--- src/rtl/bus_fetch_ctrl_if.sv ---
// Signal bundle between the fetch controller and the PC/AR/IR/memory datapath.
// The slave modport is the controller's view; the master modport is the datapath/driver view.
interface bus_fetch_ctrl_if;
    logic        start;
    logic        halt;
    logic        mem_ready;
    logic [15:0] ir_in;
    logic        pc_read;
    logic        pc_inc;
    logic        ar_load;
    logic        ar_read;
    logic        ir_read;
    logic        ir_load;
    logic        mem_read;
    logic [2:0]  t_state;
    logic        busy;
    logic        fetch_done;
    logic [2:0]  opcode;
    logic        indirect;
    logic        bus_err;
    logic [15:0] fetch_cnt;

    modport slave (
        input  start, halt, mem_ready, ir_in,
        output pc_read, pc_inc, ar_load, ar_read, ir_read, ir_load, mem_read,
               t_state, busy, fetch_done, opcode, indirect, bus_err, fetch_cnt
    );

    modport master (
        output start, halt, mem_ready, ir_in,
        input  pc_read, pc_inc, ar_load, ar_read, ir_read, ir_load, mem_read,
               t_state, busy, fetch_done, opcode, indirect, bus_err, fetch_cnt
    );
endinterface

--- src/rtl/bus_fetch_ctrl.sv ---
// Instruction-fetch sequencer: T0 (PC->AR), T1 (M[AR]->IR, PC++), T2 (IR->AR, decode),
// optional T3 indirect (M[AR]->AR), with memory-wait timeout into a sticky error state.
module bus_fetch_ctrl #(
    parameter int unsigned TIMEOUT = 15   // legal range 1..255
) (
    input  logic           clk,
    input  logic           reset,
    bus_fetch_ctrl_if.slave bus
);

    typedef enum logic [2:0] {
        S_IDLE = 3'd0,
        S_T0   = 3'd1,
        S_T1   = 3'd2,
        S_T2   = 3'd3,
        S_T3   = 3'd4,
        S_ERR  = 3'd7
    } state_t;

    localparam logic [7:0] WAIT_LIMIT = 8'(TIMEOUT - 1);

    state_t      r_state;
    state_t      w_next;
    logic [7:0]  r_wait;
    logic [15:0] r_fetch_cnt;
    logic [2:0]  r_opcode;
    logic        r_indirect;
    logic        r_fetch_done;
    logic        w_complete;
    logic        w_mem_phase;
    logic        w_timeout;
    logic        w_pc_read, w_pc_inc, w_ar_load, w_ar_read;
    logic        w_ir_read, w_ir_load, w_mem_read;
    logic        w_unused_ir;

    assign w_unused_ir = ^bus.ir_in[11:0];
    assign w_mem_phase = (r_state == S_T1) || (r_state == S_T3);
    assign w_timeout   = w_mem_phase && !bus.mem_ready && (r_wait == WAIT_LIMIT);

    // State register
    always_ff @(posedge clk or posedge reset) begin
        if (reset) begin
            r_state <= S_IDLE;
        end else begin
            r_state <= w_next;
        end
    end

    // Next-state decode; completion picks IDLE or a back-to-back T0 from halt
    always_comb begin
        w_next     = r_state;
        w_complete = 1'b0;
        case (r_state)
            S_IDLE: begin
                if (bus.start) w_next = S_T0;
                else           w_next = S_IDLE;
            end
            S_T0: w_next = S_T1;
            S_T1: begin
                if (bus.mem_ready) w_next = S_T2;
                else if (w_timeout) w_next = S_ERR;
                else                w_next = S_T1;
            end
            S_T2: begin
                if (bus.ir_in[15]) w_next = S_T3;
                else               w_complete = 1'b1;
            end
            S_T3: begin
                if (bus.mem_ready) w_complete = 1'b1;
                else if (w_timeout) w_next = S_ERR;
                else                w_next = S_T3;
            end
            S_ERR: begin
                if (bus.start) w_next = S_T0;
                else           w_next = S_ERR;
            end
            default: w_next = S_IDLE;
        endcase
        if (w_complete) begin
            w_next = bus.halt ? S_IDLE : S_T0;
        end else begin
            w_next = w_next;
        end
    end

    // Moore strobe decode; only ir_load, pc_inc and the T3 ar_load follow mem_ready
    always_comb begin
        w_pc_read  = 1'b0;
        w_pc_inc   = 1'b0;
        w_ar_load  = 1'b0;
        w_ar_read  = 1'b0;
        w_ir_read  = 1'b0;
        w_ir_load  = 1'b0;
        w_mem_read = 1'b0;
        case (r_state)
            S_T0: begin
                w_pc_read = 1'b1;
                w_ar_load = 1'b1;
            end
            S_T1: begin
                w_ar_read  = 1'b1;
                w_mem_read = 1'b1;
                w_ir_load  = bus.mem_ready;
                w_pc_inc   = bus.mem_ready;
            end
            S_T2: begin
                w_ir_read = 1'b1;
                w_ar_load = 1'b1;
            end
            S_T3: begin
                w_ar_read  = 1'b1;
                w_mem_read = 1'b1;
                w_ar_load  = bus.mem_ready;
            end
            default: begin
                w_pc_read = 1'b0;
            end
        endcase
    end

    // Wait counter is held at zero outside T1/T3, so it is clear on every entry
    always_ff @(posedge clk or posedge reset) begin
        if (reset) begin
            r_wait <= 8'd0;
        end else if (w_mem_phase && !bus.mem_ready) begin
            r_wait <= r_wait + 8'd1;
        end else begin
            r_wait <= 8'd0;
        end
    end

    // Completion bookkeeping and opcode/indirect capture on leaving T2
    always_ff @(posedge clk or posedge reset) begin
        if (reset) begin
            r_fetch_cnt  <= 16'd0;
            r_fetch_done <= 1'b0;
            r_opcode     <= 3'd0;
            r_indirect   <= 1'b0;
        end else begin
            r_fetch_done <= w_complete;
            if (w_complete) begin
                r_fetch_cnt <= r_fetch_cnt + 16'd1;
            end
            if (r_state == S_T2) begin
                r_opcode   <= bus.ir_in[14:12];
                r_indirect <= bus.ir_in[15];
            end
        end
    end

    assign bus.pc_read    = w_pc_read;
    assign bus.pc_inc     = w_pc_inc;
    assign bus.ar_load    = w_ar_load;
    assign bus.ar_read    = w_ar_read;
    assign bus.ir_read    = w_ir_read;
    assign bus.ir_load    = w_ir_load;
    assign bus.mem_read   = w_mem_read;
    assign bus.t_state    = r_state;
    assign bus.busy       = (r_state == S_T0) || (r_state == S_T1) ||
                            (r_state == S_T2) || (r_state == S_T3);
    assign bus.fetch_done = r_fetch_done;
    assign bus.opcode     = r_opcode;
    assign bus.indirect   = r_indirect;
    assign bus.bus_err    = (r_state == S_ERR);
    assign bus.fetch_cnt  = r_fetch_cnt;

endmodule

--- src/flat_wrapper.sv ---
// flat-port wrapper written by rule: the top's interface ports become plain ports
module bus_fetch_ctrl_flat 
#(
    parameter int unsigned TIMEOUT = 15                        
)
  (clk, reset, bus_start, bus_halt, bus_mem_ready, bus_ir_in, bus_pc_read, bus_pc_inc, bus_ar_load, bus_ar_read, bus_ir_read, bus_ir_load, bus_mem_read, bus_t_state, bus_busy, bus_fetch_done, bus_opcode, bus_indirect, bus_bus_err, bus_fetch_cnt);
  bus_fetch_ctrl_if bus_i ();
  input  logic clk;
  input  logic reset;
  input wire logic [$bits(bus_i.start)-1:0] bus_start;
  input wire logic [$bits(bus_i.halt)-1:0] bus_halt;
  input wire logic [$bits(bus_i.mem_ready)-1:0] bus_mem_ready;
  input wire logic [$bits(bus_i.ir_in)-1:0] bus_ir_in;
  output wire logic [$bits(bus_i.pc_read)-1:0] bus_pc_read;
  output wire logic [$bits(bus_i.pc_inc)-1:0] bus_pc_inc;
  output wire logic [$bits(bus_i.ar_load)-1:0] bus_ar_load;
  output wire logic [$bits(bus_i.ar_read)-1:0] bus_ar_read;
  output wire logic [$bits(bus_i.ir_read)-1:0] bus_ir_read;
  output wire logic [$bits(bus_i.ir_load)-1:0] bus_ir_load;
  output wire logic [$bits(bus_i.mem_read)-1:0] bus_mem_read;
  output wire logic [$bits(bus_i.t_state)-1:0] bus_t_state;
  output wire logic [$bits(bus_i.busy)-1:0] bus_busy;
  output wire logic [$bits(bus_i.fetch_done)-1:0] bus_fetch_done;
  output wire logic [$bits(bus_i.opcode)-1:0] bus_opcode;
  output wire logic [$bits(bus_i.indirect)-1:0] bus_indirect;
  output wire logic [$bits(bus_i.bus_err)-1:0] bus_bus_err;
  output wire logic [$bits(bus_i.fetch_cnt)-1:0] bus_fetch_cnt;
  assign bus_i.start = bus_start;
  assign bus_i.halt = bus_halt;
  assign bus_i.mem_ready = bus_mem_ready;
  assign bus_i.ir_in = bus_ir_in;
  assign bus_pc_read = bus_i.pc_read;
  assign bus_pc_inc = bus_i.pc_inc;
  assign bus_ar_load = bus_i.ar_load;
  assign bus_ar_read = bus_i.ar_read;
  assign bus_ir_read = bus_i.ir_read;
  assign bus_ir_load = bus_i.ir_load;
  assign bus_mem_read = bus_i.mem_read;
  assign bus_t_state = bus_i.t_state;
  assign bus_busy = bus_i.busy;
  assign bus_fetch_done = bus_i.fetch_done;
  assign bus_opcode = bus_i.opcode;
  assign bus_indirect = bus_i.indirect;
  assign bus_bus_err = bus_i.bus_err;
  assign bus_fetch_cnt = bus_i.fetch_cnt;
  bus_fetch_ctrl #(.TIMEOUT(TIMEOUT)) u_core (.clk(clk), .reset(reset), .bus(bus_i));
endmodule
--- config.mk ---
export PLATFORM = asap7
export DESIGN_NAME = bus_fetch_ctrl_flat
export DESIGN_NICKNAME = d
export VERILOG_FILES = /design/src/rtl/bus_fetch_ctrl_if.sv /design/src/rtl/bus_fetch_ctrl.sv /design/src/flat_wrapper.sv
export SDC_FILE = /design/constraint.sdc
export NUM_CORES = 1
export LEC_CHECK = 0
export ABC_AREA = 1
export BUFFER_PORTS_ARGS = -buffer_cell BUFx4_ASAP7_75t_R
export CORE_MARGIN = 1
export CORE_UTILIZATION = 45
export CORNER = TC
export CTS_CLUSTER_DIAMETER = 10
export DETAILED_ROUTE_END_ITERATION = 7
export PLACE_DENSITY = 0.71
export REMOVE_ABC_BUFFERS = 1
export SYNTH_ARGS = -nofsm -noshare
export SYNTH_HDL_FRONTEND = slang
export SYNTH_SLANG_ARGS = --single-unit
export TNS_END_PERCENT = 30
--- constraint.sdc ---
# times in ps, capacitances in fF
create_clock -name clk -period 486 [get_ports clk]
set_input_delay 24.3 -clock clk [delete_from_list [all_inputs] [get_ports clk]]
set_output_delay 24.3 -clock clk [all_outputs]
set_load 5 [all_outputs]
==> results of run 1 <==
-- registers in the layout, summed over array words and instances, names as in the netlist --
name,cells
u_core.r_wait,8
u_core.bus.fetch_cnt,16
u_core.bus.indirect,1
u_core.bus.t_state,3
u_core.bus.opcode,3
u_core.bus.fetch_done,1
-- path summary, 6_finish.rpt --
kind | slack, ps | startpoint | cells past startpoint | to
worst max register to register | 181 | u_core.bus.t_state[2] | 5 | u_core.bus.fetch_cnt[11]
worst max-delay path | 158 | u_core.bus.t_state[2] | 4 | bus_busy
worst min-delay path | 2 | bus_halt | 3 | u_core.bus.t_state[0]
min in group asynchronous | 10 | reset | 3 | u_core.bus.fetch_cnt[7]
max in group asynchronous | 445 | reset | 3 | u_core.r_wait[1]
worst min register to register | 57 | u_core.bus.fetch_cnt[13] | 1 | u_core.bus.fetch_cnt[13]
-- layout by cell type, fill, tap and decap left out, types with 2 or more instances in the layout --
cell,count
NAND2x2,4
AND4x1,2
NAND3x1,7
OAI21x1,3
INVx1,42
TIEHIx1,32
NAND2x1,15
BUFx2,7
DFFASRHQNx1,32
AND2x2,6
NOR3x1,5
XOR2x2,7
AND3x1,15
AOI21x1,7
NOR2x1,17
NOR2x2,2
AO21x1,5
OR3x1,3
OA21x2,4
BUFx4,41
-- worst register-to-register path, stage by stage, from the launching register on --
cell	delay, ps
DFFASRHQNx1	113
NOR2x2	43
NAND2x2	31
AOI21x1	42
NAND3x1	35
AND2x2	24
-- power groups by stage --
| stage | sequential [uW] | combinational (uW) | clock (uW) |
|---|---|---|---|
| finish | 107 | 184 | 46.6 |
| global route | 109 | 190 | 49.5 |
| CTS | 108 | 185 | 47.4 |
| detailed placement | 110 | 185 | 0 |
| global placement | 109 | 184 | 0 |
| floorplan | 108 | 129 | 0 |
-- metrics by stage --
stage | power, uW | hold slack [ps] | setup WS [ps] | instances | util (%)
2_1_floorplan | 237 | 37.2 | 203 | 217 | -
3_3_place_gp | 293 | 57.6 | 190 | 315 | 58.0
3_5_place_dp | 294 | 58.4 | 190 | 315 | 58.0
4_1_cts | 340 | 1.15 | 157 | 323 | 59.2
5_1_grt | 349 | 0.191 | 148 | 323 | 59.2
6_report | 337 | 1.68 | 158 | 323 | 59.2
-- per-layer routing --
metal  GRT usage [%]  up-vias  part of all wire (%)
M1                 -      699                     -
M2              12.7      985                    40
M3              12.0       80                    48
M4              2.15       24                   6.9
M5              2.68        0                   4.0
M6                 0        0                     0
M7                 0        -                     0
-- kinds of logic after synthesis --
group	Yosys count	synth area share, %
XOR/XNOR	9	5.44
AND/OR/NAND/NOR	80	31.8
flip-flops	32	45.3
other	1	0.163
AO/OA/AOI/OAI	21	8.60
buffers and inverters	48	8.71
-- area by class of cell --
class / count / area [um2]
Tie cell: 32 / 1.40
Timing Repair Buffer: 42 / 4.27
Clock buffer: 8 / 0.685
Sequential cell: 32 / 12.1
Inverter: 43 / 1.91
Fill cell: 338 / 23.6
Multi-Input combinational cell: 110 / 12.3
Tap cell: 56 / 1.63
==> impl_metrics.ini, run 1 <==
[synth]
synth_area_per_cell_um2 = 0.140
synth_top_area_share_pct = 45.3
synth.most_common_cell = INVx1
async_flop_share_pct = 100
synth_seq_area_share_pct = 45.3
ys_types = 30
synth_common_cells = 42 x INVx1, 32 x DFFASRHQNx1, 17 x NOR2x1, 15 x AND3x1, 15 x NAND2x1
synthFlopType = DFFASRHQNx1
yosys_warnings = 1
netlist_top_cells_area = DFFASRHQNx1 45%, INVx1 6.9%, NOR2x1 5.5%, AND3x1 4.9%, NAND2x1 4.9%
syn-cell-area_um2 = 26.8
yosysTopAreaCell = DFFASRHQNx1
postSynthCellCount = 191
ys_ff_latch = 32

[timing]
tightest_slew_ps = 121
fin_worst_skew_ps = 4.87
rsz0062_at_grt = no
slew_viol_final = 0
period_share_pct = 67.6
setup-tns-final_ps = 0
slew_headroom_pct = 62.3
hold_violations = 0
setup_violations = 0
fmax_mhz = 3050
fin_crit_ps = 328

[critical_path]
critPathTopFamily = flip-flops
cp.buffers_inverters = 1
crit_path_max_fanout = 10
cp.required_ps = 462
endpoint_kind = primary output
crit_type = reg2out
cp-start-kind = flop
crit_chain = NAND2x1, NOR2x1, OR4x1, BUFx4
cp.arrival_ps = 304
slowest_delay_ps = 111
crit_slowest_cell = DFFASRHQNx1

[run_status]
status = finished, final reports clean

[floorplanning]
die_area_um2 = 94.4
core_um2 = 58.0
initial_utilization_pct = 46.2
rows = 28
die-height_um = 9.72
die_x_um = 9.72
io_pins = 54

[finish]
nets = 287
stdcell_area_um2 = 34.3
area_growth_pct = 28.1
antenna_cells = 0
drive_gt1_share_pct = 29.6

[clock_tree]
cts_tree = done
numClockSinks = 32
htreeDepth = 2
cts-buffers-inserted = 5
postCtsSetupRepairBufs = 0
insertion_delay_ps = 51
ctsResizeCount = 0
cts_buffer_depth = 2
ctsHoldBuffers = 0
path_clk_slew_ps = 30
cts-root-buf = BUFx2

[power_and_ir_drop]
p_int_uw = 186
power_switching_uw = 152
p_comb_share_pct = 54.4
p_seq_share_pct = 31.8
powerDensity_nw_per_um2 = 9830
clockPowerShare_pct = 13.8
vdd_ir_drop_max_mv = 2.33
switching_share_pct = 44.9
leakage_uw = 0.0254

[detailed_routing]
drc = 0
drtIter0Drc = 30
m4_length_um = 31
drtAntennaViolNets = 0
via_per_inst = 5.54
wl_per_cell_um = 1.38
m2Wirelength_um = 181
routed_wl_um = 447
route.m3.wl_um = 216
drt_pass1_iterations = 3
vias = 1788

[placement]
io_buffers = 41
place_area_um2 = 33.6
finalWeightedCongestion = 0.501
dp_hpwl_um = 354

[global_routing]
grt_pass1_vias = 1705
grt_usage_pct = 6.03
grt_first_pass_wirelength_um = 734
grt_max_degree = 33
grt-ovfl-total = 0

[run]
cap_violations = 0

[hold_path]
hold_class = in2reg
Note: power is estimated with default switching activity, not from simulation.
==> run 2: changes to the inputs <==
--- a/config.mk
+++ b/config.mk
@@ -12,7 +12,7 @@
 export CORNER = TC
 export CTS_CLUSTER_DIAMETER = 10
 export DETAILED_ROUTE_END_ITERATION = 7
-export PLACE_DENSITY = 0.71
+export PLACE_DENSITY = 0.74
 export REMOVE_ABC_BUFFERS = 1
 export SYNTH_ARGS = -nofsm -noshare
 export SYNTH_HDL_FRONTEND = slang
==> constraint.sdc (replaced) <==
# times in ps, capacitances in fF
create_clock -name clk -period 270 [get_ports clk]
set_input_delay 13.5 -clock clk [delete_from_list [all_inputs] [get_ports clk]]
set_output_delay 13.5 -clock clk [all_outputs]
set_load 5 [all_outputs]
==> run 2 against run 1 <==
Effect of this change:
- the run now ends with setup timing unresolved
- flip-flop and latch count is the same
- wire length up 5.8%
- clock skew shrank 0.57 ps
- sequential power grew 68%
- worst hold slack gained 4.2 ps
- non-clock buffer count grew 28
- critical path depth is 2 higher
- core utilization rose by 4.8 points
- register-to-register slack worse by 180 ps
==> impl_metrics.ini, run 2 (synthesis results as in run 1) <==
[detailed_routing]
drt_pass1_iterations = 3
vias = 1907
routed_wl_um = 473
drtAntennaViolNets = 0
via_per_inst = 5.43
drtIter0Drc = 30
wl_per_cell_um = 1.35
drc = 0

[clock_tree]
path_clk_slew_ps = 30
cts-buffers-inserted = 5
cts_tree = done
cts_buffer_depth = 2
cts-root-buf = BUFx2
htreeDepth = 2
insertion_delay_ps = 50
numClockSinks = 32

[critical_path]
endpoint_kind = primary output
cp-start-kind = flop
cp.arrival_ps = 257
crit_type = reg2out
crit_top_cell = BUFx6f
cp.required_ps = 257
crit_path_max_fanout = 4
crit_slowest_cell = DFFASRHQNx1
critPathTopFamily = buffers and inverters
slowest_delay_ps = 66
cp.buffers_inverters = 3
crit_chain = BUFx3, NAND2x2, NOR2x2, BUFx6f, OR4x1, BUFx6f

[global_routing]
grt_usage_pct = 6.53
grt_pass1_vias = 1804
grt-ovfl-total = 0
grt_first_pass_wirelength_um = 807
grt_max_degree = 24

[placement]
dp_hpwl_um = 370
io_buffers = 41
finalWeightedCongestion = 0.540
place_area_um2 = 34.4
post-place-ws_ps = 3.01

[timing]
rsz0062_at_grt = yes
tightest_slew_ps = 83.1
slew_viol_final = 0
setup-tns-final_ps = -0.103
slew_headroom_pct = 74.0
hold_violations = 0
layout_setup_ws_ps = -0.103
setup_violations = 1
fin_worst_skew_ps = 4.30
fin_crit_ps = 270
period_share_pct = 100
fmax_mhz = 3700

[finish]
fillCellCount = 352
area_growth_pct = 38.4
fin_util_pct = 64.0
most-common-layout-cells = 40 x INVx1, 34 x BUFx4, 32 x DFFASRHQNx1, 32 x TIEHIx1, 19 x BUFx3
stdcell_area_um2 = 37.1
antenna_cells = 0
nets = 315
largest_reg_flops = 16
mostFrequentLayoutCell = INVx1
drive_gt1_share_pct = 36.9

[run_status]
violations = setup timing
status = complete, but fails checks

[floorplanning]
initial_utilization_pct = 46.2
rows = 28
die-height_um = 9.72
io_pins = 54
die_area_um2 = 94.4
die_x_um = 9.72
core_um2 = 58.0

[power_and_ir_drop]
leakage_uw = 0.0302
finalPower_uw = 666
powerDensity_nw_per_um2 = 18000
vdd_ir_drop_max_mv = 4.22

[run]
cap_violations = 0

[hold_path]
hold_class = in2reg
## run 2: worst paths after layout
path,endpoint,startpoint,cells after the start,slack (ps)
max in group asynchronous,u_core.bus.fetch_cnt[11],reset,5,164
min in group asynchronous,u_core.bus.fetch_cnt[15],reset,4,17
max reg2reg,u_core.bus.fetch_cnt[11],u_core.bus.t_state[1],8,1
min reg2reg,u_core.bus.fetch_cnt[13],u_core.bus.fetch_cnt[13],1,57
min,u_core.bus.fetch_done,bus_mem_ready,3,6
max,bus_busy,u_core.bus.t_state[1],6,-0.1
## run 2: cell type report
| cell class | count | area (um2) | area share (%) |
|---|---|---|---|
| multi-input combinational | 110 | 12.3 | 33.3 |
| tap | 56 | 1.63 | 4.40 |
| inverter | 43 | 1.94 | 5.23 |
| tie | 32 | 1.40 | 3.77 |
| sequential | 32 | 12.1 | 32.7 |
| clock buffer | 8 | 0.685 | 1.85 |
| timing repair buffer | 70 | 6.95 | 18.8 |
## run 2: report_power, final
group | internal (uW) | total, uW | leakage, uW | switching, uW
sequential | 158 | 180 | 0.00534 | 22.0
clock | 38.3 | 82.7 | 0.000716 | 44.4
combinational | 182 | 403 | 0.0241 | 221
total | 378 | 666 | 0.0302 | 288
## run 2: per-layer routing
| layer | vias to the layer above | GRT usage, % | wire length (um) |
|---|---|---|---|
| M3 | 86 | 13.1 | 241 |
| M2 | 1041 | 13.8 | 181 |
| M6 | 0 | 0 | 0 |
| M5 | 0 | 2.51 | 16 |
| M7 | - | 0 | 0 |
| M4 | 25 | 2.49 | 34 |
| M1 | 755 | - | - |
## run 2: worst reg2reg max path: cells and delay by family (launching register included)
kind	cells	stage delay (ps)
DFF	1	66
buffers and inverters	2	49
AOI/OAI and AO/OA	1	35
and+or+nand+nor	5	102
## run 2: stage by stage
step | std cells | hold slack, ps
after floorplan | 217 | 26.4
after global placement | 323 | 41.4
after detailed placement | 323 | 41.9
after CTS | 349 | 4.10
after global routing | 351 | 3.40
final | 351 | 5.89
## run 2: what timing repair did
item | CTS | global route
resized for setup | 9 | 5
setup endpoints to repair | 8 | 10
setup buffers | 12 | 2
hold endpoints to repair | 14 | 0
pin swaps | 5 | 6
hold buffers | 7 | 0
==> run 3: changes to the inputs <==
--- a/config.mk
+++ b/config.mk
@@ -10,6 +10,7 @@
 export CORE_MARGIN = 1
 export CORE_UTILIZATION = 45
 export CORNER = TC
+export CTS_BUF_LIST = BUFx2_ASAP7_75t_R
 export CTS_CLUSTER_DIAMETER = 10
 export DETAILED_ROUTE_END_ITERATION = 7
 export PLACE_DENSITY = 0.74
==> run 3 against run 2 <==
Effect of this change:
- the flow still finishes with violations (setup timing)
- wire length increased by 0.42%
- clock skew is essentially flat
- sequential power about the same
- global-route usage barely moved
- final cell count did not move
- worst setup slack about the same
- sequential share of layout area grew 0.10 points
- worst hold slack worse by 0.088 ps
- largest power group unchanged
==> impl_metrics.ini, run 3 (synthesis results as in run 1) <==
[global_routing]
grt_usage_pct = 6.53
grt_max_degree = 24
grt_first_pass_wirelength_um = 805
grt_pass1_vias = 1800
grt-ovfl-total = 0

[placement]
dp_hpwl_um = 370
finalWeightedCongestion = 0.540
io_buffers = 41
place_area_um2 = 34.4

[critical_path]
crit_path_max_fanout = 4
cp.arrival_ps = 257
r2r-start = u_core.bus.t_state[1]
cp.required_ps = 257
crit_type = reg2out
crit_start = u_core.bus.t_state[1]
cp-start-kind = flop
r2r_setup_slack_ps = 2
r2r_end = u_core.bus.fetch_cnt[11]
ff2ff_path_depth = 8
endpoint_kind = primary output

[timing]
slew_viol_final = 0
fin_worst_skew_ps = 4.27
rsz0062_at_grt = yes
slew_headroom_pct = 73.8
whs_ps = 5.81
layout_setup_ws_ps = -0.105
fin_crit_ps = 270
tightest_slew_ps = 83.7
period_share_pct = 100
fmax_mhz = 3700
setup_violations = 1
hold_violations = 0

[finish]
largest_reg_flops = 16
fillCellCount = 354
multi_input_area_um2 = 12.3
stdcell_area_um2 = 37.0
drive_gt1_share_pct = 36.9
seqCellArea_um2 = 12.1
mostFrequentLayoutCell = INVx1
area_growth_pct = 38.0
nets = 315
most-common-layout-cells = 40 x INVx1, 34 x BUFx4, 32 x DFFASRHQNx1, 32 x TIEHIx1, 19 x BUFx3
antenna_cells = 0

[detailed_routing]
vias = 1907
via_per_inst = 5.43
drt_pass1_iterations = 3
drtIter0Drc = 38
drtAntennaViolNets = 0
drc = 0
m2Wirelength_um = 180
m4_length_um = 36
route.m3.wl_um = 241
routed_wl_um = 475
wl_per_cell_um = 1.35

[hold_path]
min-delay-start = bus_mem_ready
hold_depth = 3
hold_class = in2reg
holdPathEnd = u_core.bus.fetch_done

[clock_tree]
path_clk_slew_ps = 29
htreeDepth = 2
insertion_delay_ps = 50
numClockSinks = 32
cts-root-buf = BUFx2
cts_tree = done
cts_buffer_depth = 2
cts-buffers-inserted = 5

[floorplanning]
rows = 28
core_um2 = 58.0
die_area_um2 = 94.4
die_x_um = 9.72
io_pins = 54
initial_utilization_pct = 46.2
die-height_um = 9.72

[power_and_ir_drop]
powerDensity_nw_per_um2 = 17700
leakage_uw = 0.0300
finalPower_uw = 655
vdd_ir_drop_max_mv = 4.22

[run]
cap_violations = 0

[run_status]
violations = setup timing
status = complete, but fails checks
-- run 3: changes by cell type in the layout (fill, tap and decap cells not counted) --
cell and change:
BUFx8 -1, INVx2 +1
-- run 3: layout make-up --
type	count	share of cell area, %
Timing Repair Buffer	70	18.8
Tap cell	56	4.42
Clock buffer	7	1.38
Sequential cell	32	32.8
Clock inverter	1	0.158
Tie cell	32	3.79
Multi-Input combinational cell	110	33.4
Inverter	43	5.24
-- run 3: how the worst max path moves through the flow --
stage                                to  slack, ps  cells after the start
2_1_floorplan     u_core.bus.t_state[2]        -13                      5
3_3_place_gp   u_core.bus.fetch_cnt[13]          6                      7
3_5_place_dp   u_core.bus.fetch_cnt[14]          3                      7
4_1_cts                        bus_busy      -0.08                      5
5_1_grt                        bus_busy         -9                      6
6_report                       bus_busy       -0.1                      6
-- run 3: power by group --
group,switching (uW),total [uW],internal (uW)
clock network,44.6,71.6,27.0
logic,221,403,182
registers,22.0,180,158
total,288,655,367
-- run 3: metrics by stage --
| stage | util [%] | setup WS (ps) | setup TNS [ps] | instances |
|---|---|---|---|---|
| global route | 63.8 | -8.62 | -40.5 | 351 |
| finish | 63.8 | -0.105 | -0.105 | 351 |
| detailed placement | 59.3 | 3.01 | 0 | 323 |
| global placement | 59.3 | 6.49 | 0 | 323 |
| CTS | 63.1 | -0.0782 | -0.0782 | 349 |
| floorplan | - | -13.1 | -25.3 | 217 |
-- run 3: worst max-delay path, cell delays in order, from the launching register on --
cell	delay (ps)
DFFASRHQNx1	66
BUFx3	28
NAND2x2	15
NOR2x2	13
BUFx6f	19
OR4x1	41
BUFx6f	22
-- run 3: layer usage --
layer	global-route usage, %	part of all wire (%)	vias up
M1	-	-	755
M2	13.8	38	1041
M3	13.1	51	85
M4	2.49	7.6	26
M5	2.51	3.2	0
M6	0	0	0
M7	0	0	-
-- run 3: what timing repair did --
action / 4_1_cts / 5_1_grt
hold buffers: 7 / 0
setup endpoints to repair: 8 / 10
endpoints found under the hold margin: 14 / 0
resized for setup: 9 / 5
pin swaps: 5 / 6
setup buffers: 12 / 2
